$ cat config.mk
export PLATFORM = asap7
export DESIGN_NAME = fir_filter_cascade_kpow2
export DESIGN_NICKNAME = d
export VERILOG_FILES = /design/src/rtl/fir_kpow2_pkg.sv /design/src/rtl/fir_kpow2_step_alu.sv /design/src/rtl/fir_filter_cascade_kpow2.sv
export SDC_FILE = /design/constraint.sdc
export NUM_CORES = 1
export LEC_CHECK = 0
export BUFFER_PORTS_ARGS = -buffer_cell BUFx2_ASAP7_75t_R
export CAP_MARGIN = 20
export CORE_MARGIN = 1.2
export CORE_UTILIZATION = 45
export CORNER = WC
export CTS_CLUSTER_SIZE = 20
export DETAILED_ROUTE_END_ITERATION = 16
export PLACE_DENSITY_LB_ADDON = 0.2
export RECOVER_POWER = 100
export SYNTH_ARGS = -nofsm -noshare
export SYNTH_HDL_FRONTEND = slang
export SYNTH_SLANG_ARGS = --single-unit
$ cat constraint.sdc
# times in ps, capacitances in fF
create_clock -name CLK -period 3800 [get_ports CLK]
set_input_delay 760 -clock CLK [delete_from_list [all_inputs] [get_ports CLK]]
set_output_delay 760 -clock CLK [all_outputs]
set_load 0.5 [all_outputs]
$ cat src/rtl/fir_kpow2_pkg.sv
// Shared types and sizing helpers for the power-of-two low-pass cascade.
package fir_kpow2_pkg;

    typedef enum logic {
        IDLE = 1'b0,
        RUN  = 1'b1
    } fir_state_t;

    // Accumulator width: integer part plus retained fractional bits.
    function automatic int acc_width(input int data_width, input int frac_bits);
        return data_width + frac_bits;
    endfunction

    // Section index width; a single-section cascade still needs one bit.
    function automatic int idx_width(input int stages);
        return (stages > 1) ? $clog2(stages) : 1;
    endfunction

endpackage

$ cat src/rtl/fir_kpow2_step_alu.sv
// One first-order section update: acc_new = acc + ((x - acc) >>> K).
// Purely combinational so one copy can be time-shared across sections.
module fir_kpow2_step_alu #(
    parameter int AW = 40,
    parameter int K  = 4
) (
    input  logic [AW-1:0] x,
    input  logic [AW-1:0] acc,
    output logic [AW-1:0] acc_new
);

    logic signed [AW:0] diff;
    logic signed [AW:0] step;
    logic signed [AW:0] sum;

    // Signed difference with one guard bit; the arithmetic shift floors toward
    // minus infinity, which keeps the result between x and acc, so truncating
    // the sum back to AW bits never wraps.
    always_comb begin
        diff    = $signed({1'b0, x}) - $signed({1'b0, acc});
        step    = diff >>> K;
        sum     = $signed({1'b0, acc}) + step;
        acc_new = AW'(sum);
    end

endmodule

$ cat src/rtl/fir_filter_cascade_kpow2.sv
// Cascade of STAGES power-of-two low-pass sections sharing one step ALU.
// A captured sample walks the sections one per clock; the last section's
// integer part is presented on OUT_VALUE with a one-cycle OUT_VALID pulse.
//
//   state | meaning
//   IDLE  | waiting for IN_VALID; BUSY=0
//   RUN   | updating section idx_q this cycle; BUSY=1
module fir_filter_cascade_kpow2
    import fir_kpow2_pkg::*;
#(
    parameter int DATA_WIDTH = 32,
    parameter int FRAC_BITS  = 8,
    parameter int K          = 4,
    parameter int STAGES     = 4,
    parameter int PRELOAD    = 1
) (
    input  logic                  CLK,
    input  logic                  RESET,
    input  logic                  CLEAR,
    input  logic                  IN_VALID,
    input  logic [DATA_WIDTH-1:0] IN_VALUE,
    output logic                  BUSY,
    output logic                  OUT_VALID,
    output logic [DATA_WIDTH-1:0] OUT_VALUE,
    output logic                  OVERRUN
);

    localparam int AW = acc_width(DATA_WIDTH, FRAC_BITS);
    localparam int IW = idx_width(STAGES);
    localparam logic [IW-1:0] IDX_LAST = IW'(STAGES - 1);

    fir_state_t            state_q, state_d;
    logic [IW-1:0]         idx_q, idx_d;
    logic [AW-1:0]         x_q, x_d;
    logic [AW-1:0]         acc_q [STAGES];
    logic [AW-1:0]         acc_d [STAGES];
    logic                  first_q, first_d;
    logic [DATA_WIDTH-1:0] out_value_q, out_value_d;
    logic                  out_valid_q, out_valid_d;
    logic                  overrun_q, overrun_d;

    logic [AW-1:0]         acc_sel;
    logic [AW-1:0]         alu_out;
    logic [AW-1:0]         upd;
    logic                  is_last;
    logic                  preload_active;

    // Select the accumulator of the section being updated this cycle.
    always_comb begin
        acc_sel = acc_q[0];
        for (int i = 1; i < STAGES; i++) begin
            if (idx_q == IW'(i)) begin
                acc_sel = acc_q[i];
            end
        end
    end

    fir_kpow2_step_alu #(
        .AW (AW),
        .K  (K)
    ) u_step_alu (
        .x       (x_q),
        .acc     (acc_sel),
        .acc_new (alu_out)
    );

    // x_q carries the input of the current section: the captured sample for
    // section 0, then each freshly written accumulator for the next one.
    // Preload bypasses the ALU so every section simply takes the sample.
    always_comb begin
        is_last        = (idx_q == IDX_LAST);
        preload_active = (PRELOAD != 0) && first_q;
        upd            = preload_active ? x_q : alu_out;
    end

    // Next-state logic; CLEAR always wins and aborts a computation in flight.
    always_comb begin
        state_d = state_q;
        if (CLEAR) begin
            state_d = IDLE;
        end else begin
            case (state_q)
                IDLE:    if (IN_VALID) state_d = RUN;
                RUN:     if (is_last)  state_d = IDLE;
                default: state_d = IDLE;
            endcase
        end
    end

    // Datapath next values: capture, per-section writeback, output and overrun.
    always_comb begin
        idx_d       = idx_q;
        x_d         = x_q;
        acc_d       = acc_q;
        first_d     = first_q;
        out_value_d = out_value_q;
        out_valid_d = 1'b0;
        overrun_d   = overrun_q;

        if (CLEAR) begin
            for (int i = 0; i < STAGES; i++) begin
                acc_d[i] = '0;
            end
            idx_d     = '0;
            first_d   = 1'b1;
            overrun_d = 1'b0;
        end else if (state_q == IDLE) begin
            if (IN_VALID) begin
                x_d   = AW'(IN_VALUE) << FRAC_BITS;
                idx_d = '0;
            end
        end else begin
            if (IN_VALID) begin
                overrun_d = 1'b1;
            end
            for (int i = 0; i < STAGES; i++) begin
                if (idx_q == IW'(i)) begin
                    acc_d[i] = upd;
                end
            end
            x_d = upd;
            if (is_last) begin
                out_value_d = DATA_WIDTH'(upd >> FRAC_BITS);
                out_valid_d = 1'b1;
                idx_d       = '0;
                first_d     = 1'b0;
            end else begin
                idx_d = idx_q + IW'(1);
            end
        end
    end

    // State register.
    always_ff @(posedge CLK or posedge RESET) begin
        if (RESET) begin
            state_q <= IDLE;
        end else begin
            state_q <= state_d;
        end
    end

    // Datapath registers.
    always_ff @(posedge CLK or posedge RESET) begin
        if (RESET) begin
            idx_q       <= '0;
            x_q         <= '0;
            for (int i = 0; i < STAGES; i++) begin
                acc_q[i] <= '0;
            end
            first_q     <= 1'b1;
            out_value_q <= '0;
            out_valid_q <= 1'b0;
            overrun_q   <= 1'b0;
        end else begin
            idx_q       <= idx_d;
            x_q         <= x_d;
            acc_q       <= acc_d;
            first_q     <= first_d;
            out_value_q <= out_value_d;
            out_valid_q <= out_valid_d;
            overrun_q   <= overrun_d;
        end
    end

    // Output decode.
    always_comb begin
        BUSY      = (state_q == RUN);
        OUT_VALID = out_valid_q;
        OUT_VALUE = out_value_q;
        OVERRUN   = overrun_q;
    end

endmodule

==> metrics, run 1 <==
final worst path period share=45.7%; Leakage=3300 nW; Pins Over Slew Limit=431; H-tree Lvls=1; power density over the cells=810 mW/mm2; final hold viol count=0; WS Path Type=flip-flop to flip-flop; area share of xor/xnor cells in the synthesized design=5.60%; relative max-transition margin=-82.7%; Total Routing Usage GR=12.1%; Post-route DRC=0; dpl hpwl=about 6600 um; crit-path max cell delay=290 ps; Reg clk slew, reported paths=between 20 and 25 ps; failing checks=slew limit; Multi-input gate area=202 um2; nets=roughly 2,600; maximum vdd drop=between 300 and 400 uV; Synth area leaders=DFFASRHQNx1 (29%), NAND2x1 (6.6%), OA211x2 (6.4%); Max Cap Viol=0; Simple-Gate Fraction of Synth Area=25.4%; Cell Rows=between 90 and 100; M3 routed WL=3880 um; post-route clock skew=12.0 ps; share of layout cells above drive strength 1=between 30% and 40%; drt first-iter violations=651; largest net degree at the start of global routing=88; CP Capture Type=flip-flop; crit path DAT=1823 ps; biggest area consumer among synthesized cells=DFFASRHQNx1; Netlist cell types=44; die area=833 um2; worst skew pair latency=122 ps; Post-Synthesis Cells=around 2,400; Antenna Cells=0; #FFs+latches synth=238; slowest cell on the critical path=BUFx2; clk sinks=approximately 240; Total Routed Length=between 8000 and 9000 um; CTS Buf Count=16; io pins=slightly above 70; Synth async-reset ratio=100%; Synthesis Warnings=1; vias per inst=just under 9; clk buf depth=3; drt pass-1 iters=6; Routed Antenna Nets=0; worst min path class=flip-flop to flip-flop; RD Place Congestion=slightly above 0.6; Worst EP required=3885 ps; I/O Buffers=70; Die X=just under 30 um; sequential cell area=90.2 um2; number of global-route vias before repair=between 20,000 and 25,000; unrepaired setup endpoints after global routing=false; Avg Inst Size Synth=0.130 um2; M2 Wirelength=3440 um; Max Freq=~0.58 GHz; post-route setup TNS=0 ps; fill count=about 3,600; Setup-failing EPs final=0; post-CTS setup buffers=0; fin util=47.7%; fin crit period=1738 ps; largest family of logic cells by synthesized area=compound AO/OA/AOI/OAI gates; DR vias=24,700; Compound-Gate Fraction of Synth Area=roughly a third; post-CTS sizing=0; crit-path cells=BUFx2 -> BUFx2 -> OA211x2 -> NOR3x1 -> OR4x1 -> OR3x1 -> OR5x1 -> AND2x2 -> AO221x1 -> OR5x1 -> OR4x1 -> OR5x1 -> OA211x2 -> OA21x2 -> OA21x2 -> OR5x1 -> OA211x2 -> AOI21x1; GRT overflow=0; area share of fa/ha/maj cells after synthesis=under 10%; share of the synthesized area in the top cell type=28.6%; TritonCTS clock tree=built; Layout area overhead=4.71%; Worst Max-Slew Pin Slew=585 ps; status=finished with violations; die height=28.9 um; most used cell, CP=OR5x1; most frequent cells in the layout=DFFASRHQNx1 (238), TIEHIx1 (238), NAND2x1 (238); core area=692 um2; cts hold-fix bufs=0; starting density of the core=45.6%; detailed-route wire length per cell=3.08 um; Critical Path Fanout Max=87; first-pass GRT wire length=12,600 um; Top FF cell, synth=DFFASRHQNx1; critical path launch point type=flip-flop; root buffer cell=BUFx8; M4 routed WL=~1300 um; area of the mapped netlist=315 um2; Seq/Total Area, Yosys=28.6%
[stage by stage]
stage          worst slack (ps)  power (mW)  hold WS (ps)  cell area (um2)  cells
2_1_floorplan              1597       0.198          78.4              325   2660
3_3_place_gp               2371       0.220          81.9              325   2790
3_5_place_dp               2353       0.221          81.9              325   2790
4_1_cts                    2347       0.265          81.3              330   2812
5_1_grt                    2044       0.275          84.6              330   2812
6_report                   2062       0.267          81.3              330   2812
[layout make-up]
type,count,area share [%]
clock inverters,2,0.128
flip-flops and latches,238,27.3
well taps,243,2.15
inverters,160,2.15
tie cells,238,3.15
repair buffers,96,2.16
multi-input cells,1815,61.3
clock buffers,20,1.63
[per-layer routing]
metal / global-route usage, % / up-vias / share of wire (%)
M3: 22.3 / 1902 / 45
M4: 3.74 / 94 / 15
M7: 0 / - / 0
M1: - / 8628 / -
M2: 32.4 / 14100 / 40
M5: 0.951 / 2 / 0.97
M6: 0 / 0 / 0.012
[critical path: cells and delay by family (launching register included)]
kind,cells,cell delay (ps)
AOI/OAI and AO/OA,7,423
and+or+nand+nor,9,674
buffers and inverters,2,439
DFF,1,98
[sequential cells by signal (all words and copies together) (netlist names)]
signal and count:
acc_q 160, BUSY 1, first_q 1, OVERRUN 1
OUT_VALID 1, x_q 40, OUT_VALUE 32, idx_q 2
[where the power goes]
group,switching [mW],internal [mW],leakage (nW)
logic,0.0949,0.0792,2700
clock network,0.0207,0.0234,120
registers,0.00380,0.0419,483
[Yosys cell counts (4+ instances only)]
master	n
AOI21x1	62
INVx1	158
NAND3x1	23
AND5x1	9
XNOR2x2	89
OAI21x1	87
XOR2x2	21
AOI221x1	16
AND2x2	134
AOI22x1	5
AO21x1	169
OR3x1	96
AO22x1	9
DFFASRHQNx1	238
BUFx3	9
OR4x1	58
BUFx2	198
AOI211x1	23
AO221x1	15
AND3x1	71
NAND2x1	238
OA22x2	6
OAI22x1	30
OR5x1	12
MAJx2	35
OA21x2	136
AO31x2	4
NOR2x1	71
OR2x2	103
AO32x1	7
OA211x2	172
AND4x1	26
AO211x2	40
NOR3x1	18
OA31x2	24
[cells by family (layout without fill, tap and decap cells)]
kind of cell             after synthesis  after routing
XOR/XNOR                             110            110
buffers and inverters                369            278
AO/OA/AOI/OAI                        809            809
flip-flops                           238            238
AND/OR/NAND/NOR                      860            860
adder cells (fa/ha/maj)               36             36
other                                  1            238
[path summary, 6_finish.rpt]
| kind | cells after the start | to | startpoint | slack, ps |
|---|---|---|---|---|
| setup / recovery | 18 | x_q[35] | idx_q[0] | 2062 |
| hold / removal | 1 | acc_q[41] | acc_q[41] | 81 |
| setup reg to reg | 18 | x_q[35] | idx_q[0] | 2062 |
| hold reg to reg | 1 | acc_q[41] | acc_q[41] | 81 |
| max in group asynchronous | 4 | x_q[11] | RESET | 2273 |
| min in group asynchronous | 2 | OUT_VALUE[25] | RESET | 791 |
No activity file was read; power rests on OpenSTA's default activity.
==> inputs of run 2 (changes only) <==
- clock period: 3800 -> 1780 ps (I/O delays scaled with it)
==> run 2 against run 1 <==
Net effect: the run ends with capacitance limit, slew limit unresolved; power is 110% higher; critical path type unchanged; sequential share of layout area increased by 0.090 points; flip-flop and latch count unchanged; critical path depth decreased by 1; worst setup slack worse by 1900 ps; core utilization down 0.16 points; clock power up 90%.
==> metrics, run 2 (synthesized netlist as in run 1, its figures left out) <==
status=finished with violations; failing checks=capacitance limit, slew limit; fin util=between 40% and 50%; RD Place Congestion=0.606; post-CTS setup buffers=0; die area=roughly 830 um2; drt pass-1 iters=4; fin crit period=roughly 1600 ps; largest net degree at the start of global routing=89; vias per inst=~8.9; Routed Antenna Nets=0; Die X=28.9 um; Total Routing Usage GR=12.0%; Cell Rows=97; Worst EP required=1869 ps; final worst path period share=between 80 and 90%; Antenna Cells=0; Layout area overhead=4.37%; detailed-route wire length per cell=3.08 um; crit path DAT=1659 ps; M4 Track Usage GR=3.62%; M2 global-route usage=32.1%; CP Capture Type=flip-flop; fill count=3,594; starting density of the core=45.6%; Leakage=3280 nW; unrepaired setup endpoints after global routing=false; placed cell areas=between 300 and 400 um2; Total Power=0.556 mW; die height=28.9 um; clk sinks=238; WS Path Type=flip-flop to flip-flop; Reg clk slew, reported paths=between 20 and 25 ps; power density over the cells=1690 mW/mm2; Max Cap Viol=1; core area=692 um2; H-tree Lvls=1; GRT overflow=0; Post-route DRC=0; post-route clock skew=13.2 ps; Pins Over Slew Limit=311; first-pass GRT wire length=12,600 um; number of global-route vias before repair=20,800; nets=2,600; dpl hpwl=6550 um; max FFs per register=160; final hold viol count=0; DR vias=24,900; drt first-iter violations=677; Critical Path Fanout Max=33; I/O Buffers=70; Multi-input gate area=between 200 and 250 um2; slowest cell on the critical path=INVx1; worst skew pair latency=123 ps; cts hold-fix bufs=0; post-route setup TNS=0 ps; CTS Buf Count=15; crit-path cells=INVx1 -> AOI211x1 -> OA21x2 -> OR4x1 -> OA33x2 -> OR5x1 -> AND2x2 -> AO221x1 -> OR5x1 -> OR4x1 -> OR5x1 -> OA211x2 -> OA21x2 -> OR4x1 -> AO21x1 -> NAND2x1 -> OA211x2; Layout Cell Area excl Fill=329 um2; share of layout cells above drive strength 1=34.5%; most frequent cells in the layout=DFFASRHQNx1 (238), TIEHIx1 (238), NAND2x1 (238); TritonCTS clock tree=built; maximum vdd drop=635 uV; Worst Max-Slew Pin Slew=between 1000 and 1500 ps; crit-path max cell delay=242 ps; sequential cell area=about 90 um2; critical path launch point type=flip-flop; worst min path class=flip-flop to flip-flop; clk buf depth=3; Total Routed Length=8660 um; grt peak-use layer=M2; largest reg by FF count=acc_q; relative max-transition margin=-269%; root buffer cell=BUFx8; Max Freq=0.637 GHz; Global Route M3 Usage=22.0%; io pins=71; Setup-failing EPs final=0; post-CTS sizing=0
-- run 2: critical path: cells and delay by family, from the launching register on --
kind,cells,cell delay (ps)
buffers and inverters,1,242
DFF,1,93
and+or+nand+nor,8,590
AOI/OAI and AO/OA,8,578
-- run 2: layout make-up --
cell class	instances	area share (%)
Multi-Input combinational cell	1815	61.5
Sequential cell	238	27.4
Tie cell	238	3.17
Timing Repair Buffer	95	2.19
Tap cell	243	2.15
Inverter	160	2.14
Clock buffer	17	1.37
Clock inverter	1	0.0443
-- run 2: stage by stage --
stage                     std cells  setup slack [ps]  hold WS (ps)
after floorplan                2660               581          78.4
after global placement         2789               399          80.4
after detailed placement       2789               388          81.3
after CTS                      2807               382          82.0
after global routing           2807               194          85.1
final                          2807               211          82.5
-- run 2: worst paths after layout --
path | cells after the start | start | slack, ps | end
worst min register to register | 1 | acc_q[82] | 82 | acc_q[82]
min in group asynchronous | 2 | RESET | 558 | acc_q[116]
worst max register to register | 17 | idx_q[0] | 211 | x_q[39]
max in group asynchronous | 4 | RESET | 391 | first_q
worst min-delay path | 1 | acc_q[82] | 82 | acc_q[82]
worst max-delay path | 17 | idx_q[0] | 211 | x_q[39]
-- run 2: power by group --
part | total [mW] | leakage [nW] | internal [mW] | switching (mW)
Combinational | 0.374 | 2700 | 0.169 | 0.202
Sequential | 0.0982 | 483 | 0.0895 | 0.00819
Clock | 0.0840 | 99.5 | 0.0419 | 0.0420
Total | 0.556 | 3280 | 0.300 | 0.253
-- run 2: routing by layer --
layer | up-vias | share of wire (%) | wire, um
M2 | 14100 | 40 | 3450
M1 | 8621 | - | -
M7 | - | 0 | 0
M3 | 1976 | 45 | 3850
M4 | 118 | 14 | 1240
M6 | 0 | 0 | 0
M5 | 2 | 1.3 | 116
==> inputs of run 3 (changes only) <==
- SLEW_MARGIN: not set -> 5
- SYNTH_HIERARCHICAL: not set -> 1
- SYNTH_MINIMUM_KEEP_SIZE: not set -> 0
- TNS_END_PERCENT: not set -> 10
==> run 3 against run 2 <==
Net effect: the run still ends with capacitance limit, slew limit unresolved; largest power group unchanged; non-clock buffer count fell by 2; critical path type unchanged; first-iteration DRC count fell by 29%; die area fell by 2.0%; register-to-register slack improved by 47 ps.
==> metrics, run 3 <==
worst min path class=flip-flop to flip-flop; nets=2,538; status=finished with violations; clk sinks=between 200 and 250; first-pass GRT wire length=approximately 12,000 um; Total Power=0.518 mW; Setup-failing EPs final=0; relative max-transition margin=-274%; Synthesis Warnings=33; Total Routing Usage GR=10.9%; vias per inst=approximately 8.4; RD Place Congestion=0.655; Antenna Cells=0; failing checks=capacitance limit, slew limit; most frequent cells in the layout=DFFASRHQNx1 (238), TIEHIx1 (238), NAND2x1 (221); post-CTS sizing=0; io pins=71; Reg clk slew, reported paths=22 ps; worst skew pair latency=122 ps; FF-to-FF setup slack=257 ps; R2R depth=22; Cell Rows=96; DR vias=23,200; Critical Path Fanout Max=73; unrepaired setup endpoints after global routing=false; Pins Over Slew Limit=roughly 420; drt pass-1 iters=4; Max Cap Viol=1; number of global-route vias before repair=19,700; root buffer cell=BUFx8; Post-Synthesis Cells=2,342; Final WS setup=257 ps; Netlist cell types=57; GRT overflow=0; drt first-iter violations=483; H-tree Lvls=1; post-route clock skew=12.6 ps; area of the mapped netlist=between 300 and 400 um2; clk buf depth=3; CTS Buf Count=16; biggest area consumer among synthesized cells=DFFASRHQNx1; Post-route DRC=0; CP Capture Type=flip-flop; Worst Max-Slew Pin Slew=1197 ps; Leakage=3300 nW; TritonCTS clock tree=built; Worst EP required=1848 ps; share of layout cells above drive strength 1=30.1%; fin util=47.4%; starting density of the core=45.6%; Synth async-reset ratio=100%; final worst path period share=85.5%; Max Freq=0.657 GHz; Seq/Total Area, Yosys=29.3%; Worst Hold Path EP=acc_q[8]; Die X=28.6 um; #FFs+latches synth=238; R2R Path End=acc_q[39]; Top FF cell, synth=DFFASRHQNx1; Routed Antenna Nets=0; post-route setup TNS=0 ps; max FFs per register=160; die area=816 um2; core area=676 um2; reg-to-reg critical path startpoint=idx_q[0]; crit path DAT=1591 ps; final hold viol count=0; Layout area overhead=4.01%; hold depth=1; post-CTS setup buffers=0; Synth area leaders=DFFASRHQNx1 (29%), NAND2x1 (6.3%), OAI21x1 (5.5%); Total Routed Length=7760 um; Post-Place Setup Slack=328 ps; fill count=3,594; power density over the cells=around 1600 mW/mm2; Min-Delay Startpoint=acc_q[8]; dpl hpwl=5740 um; fin crit period=between 1500 and 2000 ps; Avg Inst Size Synth=0.132 um2; die height=28.6 um; count leader, synth=DFFASRHQNx1; detailed-route wire length per cell=between 2 and 3 um; I/O Buffers=70; share of the synthesized area in the top cell type=29.3%; largest net degree at the start of global routing=87; cts hold-fix bufs=0; critical path launch point type=flip-flop; top cells by count, synth=DFFASRHQNx1 (238), NAND2x1 (221), INVx1 (202), AO21x1 (194), OAI21x1 (146); largest reg by FF count=acc_q; maximum vdd drop=636 uV; WS Path Type=flip-flop to flip-flop
[run 3: cell types whose count changed after synthesis, moves of 28 or more]
cell	change
AOI21x1	-39
BUFx2	-80
OAI21x1	+59
OA21x2	-69
AO211x2	-28
OR3x1	+29
OA211x2	-76
AO32x1	+29
OR4x1	-46
BUFx6f	+30
OAI22x1	+48
INVx1	+44
NOR2x1	-33
[run 3: layout make-up]
class | instances | area [um2] | share of cell area, %
clock buffers | 20 | 5.34 | 1.66
multi-input cells | 1705 | 191 | 59.6
tie cells | 238 | 10.4 | 3.25
flip-flops and latches | 238 | 90.2 | 28.1
well taps | 241 | 7.03 | 2.19
clock inverters | 2 | 0.262 | 0.0819
inverters | 208 | 9.32 | 2.91
repair buffers | 93 | 6.93 | 2.16
[run 3: where the power goes]
part           switching (mW)  internal, mW  total [mW]
sequential            0.00886        0.0924       0.102
combinational           0.176         0.144       0.323
clock                  0.0438        0.0496      0.0934
[run 3: logic make-up (layout without fill, tap and decap cells)]
family          count (synthesis)  count (layout)  synth area share, %
buf+inv                       398             323                 8.66
flops                         238             238                 29.3
fa+ha+maj                      56              56                 2.43
compound gates                765             765                 30.3
simple gates                  743             743                 22.0
xor+xnor                      141             141                 7.41
other cells                     1             238               0.0142
[run 3: worst max path at each step]
stage / cells after the start / endpoint / slack (ps) / startpoint
2_1_floorplan: 28 / OUT_VALUE[31] / 460 / idx_q[0]
3_3_place_gp: 23 / OUT_VALUE[31] / 343 / idx_q[1]
3_5_place_dp: 23 / OUT_VALUE[31] / 328 / idx_q[1]
4_1_cts: 23 / OUT_VALUE[26] / 319 / idx_q[1]
5_1_grt: 22 / acc_q[39] / 210 / idx_q[0]
6_report: 22 / acc_q[39] / 257 / idx_q[0]
[run 3: through the flow]
stage               cell area (um2)  hold slack, ps  std cells
finish                          321            82.9       2745
global route                    321            85.3       2745
CTS                             321            83.3       2745
detailed placement              316            83.8       2723
global placement                316            83.8       2723
floorplan                       319            80.3       2579
[run 3: metal layers]
layer / share of wire (%) / wire length (um) / GRT usage (%) / up-vias
M7: 0.064 / 5 / 0.0612 / -
M6: 0.013 / 1 / 0 / 4
M5: 1.6 / 123 / 1.25 / 6
M4: 11 / 827 / 1.97 / 95
M3: 47 / 3660 / 21.2 / 1570
M2: 41 / 3140 / 28.8 / 13300
M1: - / - / - / 8194
[run 3: worst max-delay path: stages (launching register included)]
cell	delay, ps
DFFASRHQNx1	98
BUFx5	105
BUFx2	168
OR2x2	82
OAI21x1	17
AO21x1	71
XNOR2x2	75
AND4x1	78
AND3x1	75
AND2x4	41
AO32x1	69
OR4x1	41
OA211x2	52
XNOR2x1	47
NOR2x1	39
OA211x2	60
OA31x2	51
AO221x2	66
AO221x1	54
XNOR2x1	33
NAND2x1	18
AO21x1	64
OAI22x1	31
